===== src/rtl/intersection_controller.sv =====
// Four-way intersection phase sequencer: one state machine drives both light heads,
// with all-red clearance, demand-driven protected lefts and emergency preemption.
module intersection_controller #(
    parameter int LEFT_T   = 5,
    parameter int GREEN_T  = 10,
    parameter int YELLOW_T = 3,
    parameter int CLEAR_T  = 2
) (
    input  logic       clk,
    input  logic       reset,
    input  logic       emergency,
    input  logic       ns_left_req,
    input  logic       ew_left_req,
    output logic [3:0] ns_out,
    output logic [3:0] ew_out,
    output logic [3:0] phase,
    output logic       allstop
);

    // state     | meaning
    // NS_LEFT   | NS protected left arrow, EW red
    // NS_GREEN  | NS green, EW red
    // NS_YELLOW | NS yellow, EW red
    // NS_CLEAR  | all red after NS, then EW (or ALLSTOP if preempted)
    // EW_LEFT   | EW protected left arrow, NS red
    // EW_GREEN  | EW green, NS red
    // EW_YELLOW | EW yellow, NS red
    // EW_CLEAR  | all red after EW, then NS (or ALLSTOP); reset state
    // ALLSTOP   | emergency hold, all red, resumes opposite the last direction
    typedef enum logic [3:0] {
        NS_LEFT   = 4'd0,
        NS_GREEN  = 4'd1,
        NS_YELLOW = 4'd2,
        NS_CLEAR  = 4'd3,
        EW_LEFT   = 4'd4,
        EW_GREEN  = 4'd5,
        EW_YELLOW = 4'd6,
        EW_CLEAR  = 4'd7,
        ALLSTOP   = 4'd8
    } state_t;

    localparam logic [3:0] HEAD_LEFT   = 4'b1001;
    localparam logic [3:0] HEAD_GREEN  = 4'b0100;
    localparam logic [3:0] HEAD_YELLOW = 4'b0010;
    localparam logic [3:0] HEAD_RED    = 4'b0001;

    localparam logic [4:0] LEFT_LAST   = 5'(LEFT_T - 1);
    localparam logic [4:0] GREEN_LAST  = 5'(GREEN_T - 1);
    localparam logic [4:0] YELLOW_LAST = 5'(YELLOW_T - 1);
    localparam logic [4:0] CLEAR_LAST  = 5'(CLEAR_T - 1);
    localparam logic [4:0] CNT_MAX     = 5'd31;

    state_t     state_q, state_d;
    logic [4:0] cnt_q, cnt_d;
    logic       ns_lp_q, ns_lp_d;
    logic       ew_lp_q, ew_lp_d;
    logic       em_pend_q, em_pend_d;
    logic       resume_ew_q, resume_ew_d;

    logic       preempt;
    logic       state_change;
    state_t     ns_start;
    state_t     ew_start;

    always_ff @(posedge clk) begin
        if (reset) begin
            state_q     <= EW_CLEAR;
            cnt_q       <= 5'd0;
            ns_lp_q     <= 1'b0;
            ew_lp_q     <= 1'b0;
            em_pend_q   <= 1'b0;
            resume_ew_q <= 1'b0;
        end else begin
            state_q     <= state_d;
            cnt_q       <= cnt_d;
            ns_lp_q     <= ns_lp_d;
            ew_lp_q     <= ew_lp_d;
            em_pend_q   <= em_pend_d;
            resume_ew_q <= resume_ew_d;
        end
    end

    // The live emergency input counts as well as the latch, so preemption
    // starts on the same edge that first samples the request.
    always_comb begin
        state_d     = state_q;
        resume_ew_d = resume_ew_q;
        preempt     = em_pend_q | emergency;
        ns_start    = ns_lp_q ? NS_LEFT : NS_GREEN;
        ew_start    = ew_lp_q ? EW_LEFT : EW_GREEN;

        case (state_q)
            NS_LEFT: begin
                if (preempt)                 state_d = NS_YELLOW;
                else if (cnt_q == LEFT_LAST) state_d = NS_GREEN;
            end
            NS_GREEN: begin
                if (preempt)                  state_d = NS_YELLOW;
                else if (cnt_q == GREEN_LAST) state_d = NS_YELLOW;
            end
            NS_YELLOW: begin
                if (cnt_q == YELLOW_LAST) state_d = NS_CLEAR;
            end
            NS_CLEAR: begin
                if (cnt_q == CLEAR_LAST) begin
                    if (preempt) begin
                        state_d     = ALLSTOP;
                        resume_ew_d = 1'b1;
                    end else begin
                        state_d = ew_start;
                    end
                end
            end
            EW_LEFT: begin
                if (preempt)                 state_d = EW_YELLOW;
                else if (cnt_q == LEFT_LAST) state_d = EW_GREEN;
            end
            EW_GREEN: begin
                if (preempt)                  state_d = EW_YELLOW;
                else if (cnt_q == GREEN_LAST) state_d = EW_YELLOW;
            end
            EW_YELLOW: begin
                if (cnt_q == YELLOW_LAST) state_d = EW_CLEAR;
            end
            EW_CLEAR: begin
                if (cnt_q == CLEAR_LAST) begin
                    if (preempt) begin
                        state_d     = ALLSTOP;
                        resume_ew_d = 1'b0;
                    end else begin
                        state_d = ns_start;
                    end
                end
            end
            ALLSTOP: begin
                if (!emergency && (cnt_q >= CLEAR_LAST)) begin
                    state_d = resume_ew_q ? ew_start : ns_start;
                end
            end
            default: state_d = EW_CLEAR;
        endcase
    end

    // Dwell counter restarts on every state change and saturates for long holds.
    always_comb begin
        state_change = (state_d != state_q);
        if (state_change)         cnt_d = 5'd0;
        else if (cnt_q < CNT_MAX) cnt_d = cnt_q + 5'd1;
        else                      cnt_d = cnt_q;
    end

    // A request coinciding with the LEFT entry edge wins over the clear.
    always_comb begin
        ns_lp_d = ns_lp_q;
        ew_lp_d = ew_lp_q;
        if (state_change && (state_d == NS_LEFT)) ns_lp_d = 1'b0;
        if (state_change && (state_d == EW_LEFT)) ew_lp_d = 1'b0;
        if (ns_left_req) ns_lp_d = 1'b1;
        if (ew_left_req) ew_lp_d = 1'b1;
    end

    always_comb begin
        em_pend_d = em_pend_q;
        if (state_change && (state_d == ALLSTOP)) em_pend_d = 1'b0;
        else if ((state_q != ALLSTOP) && emergency) em_pend_d = 1'b1;
    end

    always_comb begin
        ns_out  = HEAD_RED;
        ew_out  = HEAD_RED;
        phase   = state_q;
        allstop = (state_q == ALLSTOP);
        case (state_q)
            NS_LEFT:   ns_out = HEAD_LEFT;
            NS_GREEN:  ns_out = HEAD_GREEN;
            NS_YELLOW: ns_out = HEAD_YELLOW;
            EW_LEFT:   ew_out = HEAD_LEFT;
            EW_GREEN:  ew_out = HEAD_GREEN;
            EW_YELLOW: ew_out = HEAD_YELLOW;
            default: begin
                ns_out = HEAD_RED;
                ew_out = HEAD_RED;
            end
        endcase
    end

endmodule


===== config.mk =====
export PLATFORM = ihp-sg13g2
export DESIGN_NAME = intersection_controller
export DESIGN_NICKNAME = d
export VERILOG_FILES = /design/src/rtl/intersection_controller.sv
export SDC_FILE = /design/constraint.sdc
export NUM_CORES = 1
export LEC_CHECK = 0
export ABC_AREA = 1
export BUFFER_PORTS_ARGS = -buffer_cell sg13g2_buf_2
export CAP_MARGIN = 25
export CORE_AREA = 25 25 88 91
export CTS_BUF_LIST = sg13g2_buf_4 sg13g2_buf_8
export CTS_CLUSTER_SIZE = 7
export DETAILED_ROUTE_END_ITERATION = 7
export DIE_AREA = 0 0 113 116
export GPL_TIMING_DRIVEN = 0
export HOLD_SLACK_MARGIN = 0.12
export PLACE_DENSITY = 0.64
export SYNTH_ARGS = -nofsm -noshare
export SYNTH_HDL_FRONTEND = slang
export SYNTH_SLANG_ARGS = --single-unit
export TNS_END_PERCENT = 5

===== constraint.sdc =====
create_clock -name clk -period 1.2 [get_ports clk]
set_clock_uncertainty 0.1 [all_clocks]
set_input_delay 0.24 -clock clk [delete_from_list [all_inputs] [get_ports clk]]
set_output_delay 0.24 -clock clk [all_outputs]
set_load 0.1 [all_outputs]

* Word level (Yosys, flattened, before mapping) *
Cells that the tools add are included.

word-level totals
  output and inout port bits = 13
  bits of input ports = 5
  register bits after elaboration = 13
  word-level logic and storage cells = 74

operators by class
  multiplexer cells = 30
  equal/unequal tests = 20
  add/sub/neg operators = 1
  reductions and logical operators = 14
  $lt $le $gt $ge = 2
  bitwise logic cells = 1

operators with widths
  kind                                                 number
  two-way mux 4 bit                                    15
  one-hot mux 4 bit (9 select lines)                   1
  one-hot mux 4 bit (3 select lines)                   2
  equality test 4 x 3 -> 1 bit, second input constant  5
  two-way mux 1 bit                                    10
  equality test 4 x 2 -> 1 bit, second input constant  2
  equality test 4 bit, second input constant           2
  logical NOT 4 bit                                    2
  != test 2 bit, second input constant                 4
  nonzero test 2 bit                                   3
  adder 5 x 1 -> 5 bit, second input constant          1
  equality test 5 x 1 -> 1 bit, second input constant  1
  equality test 5 x 2 -> 1 bit, second input constant  1
  equality test 5 x 3 -> 1 bit, second input constant  1
  equality test 5 x 4 -> 1 bit, second input constant  1
  >= comparator 5 x 1 -> 1 bit, second input constant  1
  logical AND 1 bit                                    5
  less-than comparator 5 bit, second input constant    1
  AND reduction 5 bit                                  1
  equality test 4 x 1 -> 1 bit, second input constant  1
  != test 4 bit                                        1
  != test 4 bit, second input constant                 1
  OR reduction 2 bit                                   2
  two-way mux 3 bit                                    1
  other kinds (3)                                      3

* Depth between registers and ports, before layout *
Gate-level depths: netlist (run 1).

  depth in word-level cells = 8
  gate-level depth with buffers = 13
  depth with buffers taken out = 13

* Least setup slack after synthesis (run 1) *
OpenSTA, ideal clock, no wires.

  path type = register to output
  start point = register state_q[0] (netlist: phase[0])
  end point = output port ns_out[0]
  data required time = 0.860 ns
  buffers on the path = 0
  cell stages (with the launch flop) = 6
  arrival = 2.089 ns
  slack = -1.229 ns
  cell sequence = dfrbpq_1 -> inv_1 -> nor3_1 -> inv_1 -> nor2_1 -> nor2_1

on the way
  cells in the longest elaborated chain, start to end = 2
  elaborated cells on any way between the ends = 4
  classes of those cells = eq/ne (2); mux (1); reduce/logical (1)

ends and longest elaborated chain
  what                                                        line  text
  from (decl)                                                 53    state_t state_q, state_d;
  from (signal assigned)                                      74    state_q <= state_d;
  equality test 4 x 2 -> 1 bit, or another cell as far along  173   case (state_q)
  one-hot mux 4 bit (3 select lines) *                        173
  to (decl)                                                   14    output logic [3:0] ns_out,

Every way passes the cells marked *; elsewhere a longest branch is shown, timed or not.

* Worst setup path after layout (run 1) *
  start point = register state_q[0] (netlist: phase[0])
  end point = register cnt_q[0]

on the way
  cells in the longest elaborated chain, start to end = 5
  elaborated cells on any way between the ends = 25
  classes of those cells = eq/ne (9); mux (14); reduce/logical (2)

ends and longest elaborated chain
  what                                                line  text
  two-way mux 4 bit (on tied branches) (2 in series)  --
  one-hot mux 4 bit (9 select lines)                  92    case (state_q)
  != test 4 bit *                                     146   state_change = (state_d != state_q);
  OR reduction 2 bit (no line) *                      --
  to (signal assigned)                                75    cnt_q <= cnt_d;
  to (decl)                                           54    logic [4:0] cnt_q, cnt_d;

Marked as above.
A chain may end at the register's enable or synchronous reset.

==> impl_metrics.csv, run 1 <==
group,metric,value,unit
status,outcome,"complete, but fails checks",
status,violations,"setup timing",
finish,drive_above_1_share,34.3,%
sta,slew_viol_final,0,
power,seq_power_share,28.5,%
place,portBuffers,17,
floorplanning,start_util,41.2,%
global_route,grt_usage,4.25,%
route,antenna_left,0,
synthesis,yosysSeqAreaShare,38.6,%
synthesis,synth.top_cell.area_share,38.6,%
synthesis,synth_simple_gate_area_share,41.2,%
critical_path,cp.required,1160,ps
sta,finalWorstSetupSlack,-220,ps
place,hpwlAfterDp,2680,um
synthesis,netlist_top_cells_area,"dfrbpq_1 (39%), nand2_1 (11%), nor2_1 (11%), nand3_1 (8.2%), inv_1 (7.9%)",
floorplanning,taps,0,
power,power_switching,1.17,mW
power,p_per_area,1010,nW/um^2
clock_network,cts_sinks,13,
min_path,hp-class,"in -> reg",
critical_path,crit_path_end_kind,"flip-flop",
power,pwr-share-clk,7.2,%
synthesis,synthesis.area_per_instance,11.7,sq um
clock_network,cts.htree.levels,1,
synthesis,synth_area,1650,sq um
power,p_int,1.43,mW
route,detail_route.iter0.violations,44,
clock_network,cts_tree,"done",
sta,max_freq,704,MHz
power,peakVddDrop,7.49,mV
floorplanning,ioPinCount,18,
route,vias,1120,
synthesis,synth_commonest_cells,"nand2_1 (26), nor2_1 (26), inv_1 (24)",
global_route,antenna_found_initial,0,
sta,finalSetupViolations,15,
synthesis,synth.distinct_cells,17,
clock_network,cts_root_buffer,"buf_4",
synthesis,synth_compound_area_share,7.80,%
route,drc,0,
synthesis,synth_cells,141,
power,power,2.60,mW
clock_network,clk_pin_slew,50,ps
critical_path,worstSetupStartpointType,"flip-flop",
finish,n_antenna_cell,0,
global_route,grt_overflow,0,
route,wl_per_cell,19.2,um
clock_network,clockBufferDepth,2,
finish,final_nets,216,
floorplanning,die_area,13100,sq um
sta,finalHoldViolations,0,
floorplanning,die_h,116,um
synthesis,synth_top_area_cell,"dfrbpq_1",
synthesis,synthMuxAreaShare,0,%
sta,max_slew_margin,91.3,%
sta,drv_fanout,0,
power,power.leakage,108,nW
sta,rsz0062_at_grt,"yes",
synthesis,synthXorXnorAreaFrac,1.76,%
place,finalWeightedCongestion,0.536,
clock_network,cts_buffers,3,
flow_run,max_cap_violations,0,
clock_network,clk_latency,170,ps
route,routed_via_density,5.33,
finish,fin_util,64.5,%
route,routed_wl,4030,um
floorplanning,core,4010,sq um
synthesis,synth_comb_area_leader,"simple AND/OR/NAND/NOR gates",
synthesis,ys_ff_latch,13,
global_route,grt_first_pass_wirelength,6280,um
power,swShare,45.1,%
critical_path,critPathMaxFanout,5,
synthesis,yosysWarnings,1,
sta,period_minus_slack,1420,ps
power,comb_power_share,64.3,%
synthesis,ys.flop_type,"dfrbpq_1",
finish,nFillCells,219,
floorplanning,die_width,113,um
critical_path,worstPathArrival,1380,ps
route,firstDrtPassIters,4,
global_route,grt_pass1_vias,1070,
floorplanning,std_cell_rows,17,
sta,post-route-period-util,118,%
sta,tightestPinTransition,219,ps
global_route,grt_start_max_net_pins,9,
finish,syn2layout_area_growth,56.7,%
critical_path,path_class,"reg -> reg",
-- sequential cells by signal (all words and copies together), names as in the netlist --
signal and cells:
cnt_q 5, phase 4, em_pend_q 1, ew_lp_q 1, ns_lp_q 1, resume_ew_q 1
-- final timing paths --
check	from	endpoint	slack, ps	cells past startpoint
hold reg to reg	em_pend_q	em_pend_q	200	2
setup / recovery	phase[0]	cnt_q[0]	-220	10
setup reg to reg	phase[0]	cnt_q[0]	-220	10
hold / removal	ns_left_req	ns_lp_q	130	3
-- kinds of logic after synthesis --
kind of cell,count (synthesis)
simple gates,84
buf+inv,27
compound gates,14
flops,13
xor+xnor,2
other cells,1
-- area by class of cell --
cell class	instances	area, sq um	share of cell area [%]
Multi-Input combinational cell	100	947	36.6
Buffer	1	23.6	0.912
Timing Repair Buffer	53	657	25.4
Tie cell	13	94.3	3.65
Clock inverter	1	5.44	0.210
Inverter	26	171	6.59
Clock buffer	3	43.5	1.68
Sequential cell	13	646	25.0
-- cell usage in the layout (no fill, tap or decap), drive strengths merged --
master / n
a21oi: 10
a22oi: 1
and2: 1
buf: 56
dfrbpq: 13
dlygate4sd3: 1
inv: 27
nand2: 26
nand3: 15
nand3b: 1
nor2: 31
nor2b: 2
nor3: 8
o21ai: 3
tiehi: 13
xnor2: 2
-- worst max-delay path: stages (launching register included) --
cell and delay, ps:
dfrbpq_2 200, nor2_2 80, inv_2 40, o21ai_1 160
nand3b_1 160, nor2_2 130, nor2_2 60, nor2_2 80
nand3_1 90, buf_4 120, a21oi_1 60
-- power groups by stage --
stage | sequential, mW | combinational, mW | clock (mW)
after floorplan | 0.896 | 0.744 | 0
after global placement | 0.768 | 1.07 | 0
after detailed placement | 0.772 | 1.08 | 0
after CTS | 0.743 | 1.54 | 0.195
after global routing | 0.751 | 1.79 | 0.213
final | 0.743 | 1.67 | 0.187
-- metrics by stage --
stage | setup slack (ps) | setup TNS, ps | hold slack, ps | instances | instance area [sq um]
4_1_cts | -103 | -1190 | 132 | 207 | 2490
2_1_floorplan | -405 | -4360 | 170 | 153 | 1790
5_1_grt | -314 | -3640 | 137 | 210 | 2590
3_5_place_dp | -366 | -2390 | 193 | 171 | 1950
3_3_place_gp | -268 | -1550 | 184 | 170 | 1950
6_report | -220 | -2230 | 133 | 210 | 2590
-- routing by layer --
| layer | share of wire [%] | routed length [um] | track usage (%) | vias up |
|---|---|---|---|---|
| Metal5 | 0 | 0 | 0 | - |
| Metal4 | 9.7 | 389 | 0.668 | 0 |
| Metal3 | 40 | 1620 | 6.22 | 53 |
| Metal2 | 50 | 2020 | 10.6 | 488 |
| Metal1 | - | - | - | 579 |
-- what timing repair did --
item,CTS,global route
endpoints found under the hold margin,2,0
hold buffers,1,0
setup buffers,31,3
resized for setup,39,11
setup endpoints to repair,17,22
pin swaps,23,5
Note: power is estimated with default switching activity, not from simulation.
==> run 2: changes to the inputs <==
==> constraint.sdc (replaced) <==
create_clock -name clk -period 1.2 [get_ports clk]
set_clock_uncertainty 0.1 [all_clocks]
set_input_delay 0.24 -clock clk [delete_from_list [all_inputs] [get_ports clk]]
set_output_delay 0.24 -clock clk [all_outputs]
set_load 0.01 [all_outputs]
==> impl_metrics.csv, run 2 (same netlist as run 1, synthesis figures left out) <==
group,metric,value,unit
finish,mostFrequentLayoutCells,"inv_1 (21), nor2_1 (19), buf_2 (18), nand2_1 (17), nand3_1 (15)",
min_path,min_path_cells,2,
place,dp_cells,171,
floorplanning,die_h,116,um
route,wl_metal3,1620,um
clock_network,cts_tree,"done",
critical_path,critPathMaxFanout,8,
sta,max_freq,738,MHz
sta,post-route-period-util,113,%
route,antenna_left,0,
route,firstDrtPassIters,4,
critical_path,cp.required,1150,ps
finish,regMostFlops,"cnt_q",
critical_path,crit_path_frequent_cell,"nand3_1",
floorplanning,core,4010,sq um
sta,slew_viol_final,0,
critical_path,worstSetupStartpointType,"flip-flop",
critical_path,path_cells,"buf_8, buf_8, nor2_2, nand2_2, buf_1, nand3_1, nand3_1, nor2_2, nand3_1, buf_4, a21oi_2",
min_path,hp-class,"in -> reg",
route,dr_wl_metal4,128,um
finish,final_nets,198,
clock_network,cts_root_buffer,"buf_4",
sta,tightestPinTransition,179,ps
critical_path,worstPathArrival,1310,ps
route,wl_per_cell,18.6,um
power,power.leakage,122,nW
clock_network,cts_buffers,3,
global_route,grt_overflow,0,
route,detail_route.iter0.violations,74,
finish,nFillCells,237,
sta,drv_fanout,0,
finish,final_common_cell,"inv_1",
global_route,grt_first_pass_wirelength,5790,um
floorplanning,std_cell_rows,17,
route,metal2_length,1820,um
critical_path,crit_path_end_kind,"flip-flop",
sta,finalWorstSetupSlack,-154,ps
route,routed_via_density,5.29,
global_route,grt_pass1_vias,1005,
finish,largest_register_ffs,5,
route,routed_wl,3570,um
floorplanning,die_area,13100,sq um
clock_network,clk_latency,170,ps
floorplanning,die_width,113,um
global_route,grt_usage,3.84,%
finish,fin_util,56.0,%
critical_path,cpPeakStageDelay,200,ps
status,violations,"setup timing",
critical_path,path_class,"reg -> reg",
flow_run,max_cap_violations,0,
clock_network,clk_pin_slew,50,ps
place,hpwlAfterDp,2700,um
finish,stdcell_count,192,
sta,rsz0062_at_grt,"yes",
sta,max_slew_margin,92.9,%
clock_network,clockBufferDepth,2,
sta,setup_tns,-1250,ps
place,finalWeightedCongestion,0.536,
status,outcome,"complete, but fails checks",
floorplanning,taps,0,
sta,whs,119,ps
global_route,antenna_found_initial,0,
sta,finalSetupViolations,12,
place,dp_slack,-283,ps
route,vias,1015,
power,p_per_area,834,nW/um^2
sta,finalHoldViolations,0,
finish,syn2layout_area_growth,35.9,%
critical_path,reg2reg_depth,11,
floorplanning,ioPinCount,18,
critical_path,crit_path_top_delay_cell,"dfrbpq_2",
clock_network,cts.htree.levels,1,
finish,n_antenna_cell,0,
power,peakVddDrop,10.4,mV
finish,drive_above_1_share,33.9,%
global_route,grt_start_max_net_pins,9,
sta,period_minus_slack,1350,ps
route,drc,0,
floorplanning,start_util,41.2,%
clock_network,cts_sinks,13,
place,portBuffers,17,
[run 2: worst paths after layout]
| kind | from | end | slack, ps |
|---|---|---|---|
| setup / recovery | phase[3] | cnt_q[4] | -150 |
| hold / removal | reset | ew_lp_q | 120 |
| setup reg to reg | phase[3] | cnt_q[4] | -150 |
| hold reg to reg | em_pend_q | em_pend_q | 200 |
[run 2: repair_timing]
action / CTS / global route
setup buffers: 8 / 7
resized for setup: 19 / 14
hold endpoints to repair: 1 / 1
setup endpoints to repair: 15 / 16
hold buffers: 1 / 1
pin swaps: 6 / 16
[run 2: final cells by class]
type | instances | area, sq um | share of cell area (%)
plain buffers | 1 | 23.6 | 1.05
clock buffers | 3 | 43.5 | 1.94
clock inverters | 1 | 5.44 | 0.243
inverters | 26 | 152 | 6.79
multi-input cells | 100 | 943 | 42.0
flip-flops and latches | 13 | 646 | 28.8
tie cells | 13 | 94.3 | 4.20
repair buffers | 35 | 336 | 15.0
[run 2: critical path: cells and delay by family, from the launching register on]
family / cells / cell delay, ps
compound gates: 1 / 60
flops: 1 / 200
simple gates: 6 / 510
buf+inv: 4 / 350
[run 2: metrics by stage]
stage	power (mW)	area [sq um]
2_1_floorplan	1.24	1740
3_3_place_gp	1.44	1900
3_5_place_dp	1.46	1910
4_1_cts	1.76	2120
5_1_grt	2.02	2240
6_report	1.87	2240
[run 2: power by group]
| part | total, mW | switching (mW) | internal (mW) |
|---|---|---|---|
| sequential | 0.739 | 0.0447 | 0.694 |
| combinational | 0.943 | 0.565 | 0.378 |
| clock | 0.190 | 0.0953 | 0.0949 |
[run 2: per-layer routing]
metal,vias up,GRT usage (%),part of all wire [%]
Metal4,0,0,3.6
Metal2,456,9.42,51
Metal3,20,6.24,45
Metal1,539,-,-
Metal5,-,0,0
==> run 3: changes to the inputs <==
--- a/config.mk
+++ b/config.mk
@@ -8,11 +8,11 @@
 export ABC_AREA = 1
 export BUFFER_PORTS_ARGS = -buffer_cell sg13g2_buf_2
 export CAP_MARGIN = 25
-export CORE_AREA = 25 25 88 91
+export CORE_AREA = 20 20 83 86
 export CTS_BUF_LIST = sg13g2_buf_4 sg13g2_buf_8
 export CTS_CLUSTER_SIZE = 7
 export DETAILED_ROUTE_END_ITERATION = 7
-export DIE_AREA = 0 0 113 116
+export DIE_AREA = 0 0 103 106
 export GPL_TIMING_DRIVEN = 0
 export HOLD_SLACK_MARGIN = 0.12
 export PLACE_DENSITY = 0.64
==> impl_metrics.csv, run 3 (same netlist as run 1, synthesis figures left out) <==
group,metric,value,unit
critical_path,crit_buf_inv,3,
critical_path,path_cells,"buf_8, buf_4, nor2_2, inv_1, nor2_1, nand2_1, nand3_1, nand2_2, nand2_1, nand2_1, nand2_1, nand2_1, nand2_1, a21oi_1",
finish,final_common_cell,"nand2_1",
place,finalWeightedCongestion,0.552,
route,vias,1031,
sta,max_freq,747,MHz
critical_path,critPathMaxFanout,8,
clock_network,cts.htree.levels,1,
critical_path,crit_path_end_kind,"flip-flop",
finish,stdcell_count,195,
critical_path,crit_path_top_delay_cell,"dfrbpq_2",
power,p_per_area,845,nW/um^2
clock_network,clk_latency,170,ps
critical_path,path_class,"reg -> reg",
global_route,grt_start_max_net_pins,9,
critical_path,cpPeakStageDelay,200,ps
flow_run,max_cap_violations,0,
route,drc,0,
sta,rsz0062_at_grt,"yes",
critical_path,cp.required,1160,ps
finish,syn2layout_area_growth,31.9,%
global_route,grt_first_pass_wirelength,5950,um
route,wl_per_cell,18.2,um
floorplanning,die_area,10900,sq um
global_route,grt_overflow,0,
floorplanning,start_util,43.8,%
sta,tightestPinTransition,197,ps
clock_network,cts_buffers,3,
critical_path,worstPathArrival,1300,ps
finish,final_cell_area,2180,sq um
route,routed_wl,3540,um
sta,setup_tns,-1470,ps
sta,slew_viol_final,0,
floorplanning,die_h,106,um
finish,n_antenna_cell,0,
global_route,grt_usage,4.94,%
global_route,grt_pass1_vias,1038,
place,portBuffers,17,
sta,max_slew_margin,92.1,%
route,antenna_left,0,
finish,register_area,646,sq um
finish,regMostFlops,"cnt_q",
floorplanning,core,3770,sq um
sta,period_minus_slack,1340,ps
finish,mostFrequentLayoutCells,"nand2_1 (24), inv_1 (22), nor2_1 (21), buf_2 (19), buf_1 (17)",
min_path,hp-class,"in -> reg",
power,power.leakage,104,nW
finish,drive_above_1_share,26.2,%
sta,finalHoldViolations,0,
power,peakVddDrop,17.1,mV
sta,post-route-period-util,112,%
sta,finalWorstSetupSlack,-139,ps
floorplanning,taps,0,
critical_path,crit_path_frequent_cell,"nand2_1",
floorplanning,ioPinCount,18,
floorplanning,die_width,103,um
clock_network,clk_pin_slew,50,ps
place,dp_cells,171,
critical_path,cpLargestDelayFamily,"simple AND/OR/NAND/NOR gates",
clock_network,cts_sinks,13,
route,firstDrtPassIters,4,
critical_path,worstSetupStartpointType,"flip-flop",
clock_network,cts_tree,"done",
status,outcome,"complete, but fails checks",
route,routed_via_density,5.29,
finish,nFillCells,239,
clock_network,clockBufferDepth,2,
status,violations,"setup timing",
place,place_area,1910,sq um
global_route,antenna_found_initial,0,
place,hpwlAfterDp,2570,um
clock_network,cts-hold-fix-buffers,0,
finish,final_nets,201,
sta,finalSetupViolations,15,
route,detail_route.iter0.violations,98,
finish,multi_input_area,889,sq um
finish,largest_register_ffs,5,
sta,drv_fanout,0,
floorplanning,std_cell_rows,16,
clock_network,cts_root_buffer,"buf_4",
[run 3: where the power goes]
part	switching [mW]	internal (mW)	total (mW)
clock network	0.0899	0.0947	0.185
logic	0.527	0.381	0.907
registers	0.0527	0.695	0.748
total	0.669	1.17	1.84
[run 3: final cells by class]
type                    instances  area share (%)
multi-input cells             100            40.8
flip-flops and latches         13            29.7
repair buffers                 38            14.9
inverters                      26            6.92
tie cells                      13            4.33
clock buffers                   3            2.00
plain buffers                   1            1.08
clock inverters                 1           0.250
[run 3: what timing repair did]
action | in CTS | in global routing
hold endpoints to repair | 0 | 0
setup endpoints to repair | 16 | 19
gates resized for setup | 14 | 4
setup buffers | 19 | 1
pin swaps | 15 | 12
[run 3: final timing paths]
check / startpoint / to / slack, ps / depth (start not counted)
setup reg to reg: phase[3] / ew_lp_q / -140 / 14
hold reg to reg: em_pend_q / em_pend_q / 190 / 2
setup / recovery: phase[3] / ew_lp_q / -140 / 14
hold / removal: reset / ns_lp_q / 120 / 2
[run 3: metrics by stage]
stage / total power, mW / setup slack [ps] / util [%] / hold slack (ps)
6_report: 1.84 / -139 / 57.7 / 123
5_1_grt: 1.99 / -265 / 57.7 / 125
4_1_cts: 1.80 / -99.9 / 56.9 / 122
3_5_place_dp: 1.45 / -262 / 50.5 / 183
3_3_place_gp: 1.44 / -240 / 50.3 / 183
2_1_floorplan: 1.24 / 0.919 / - / 170
[run 3: per-layer routing]
metal   GRT usage, %  wire length [um]
Metal4             0               207
Metal5             0                 0
Metal2          13.1              1720
Metal3          7.50              1620
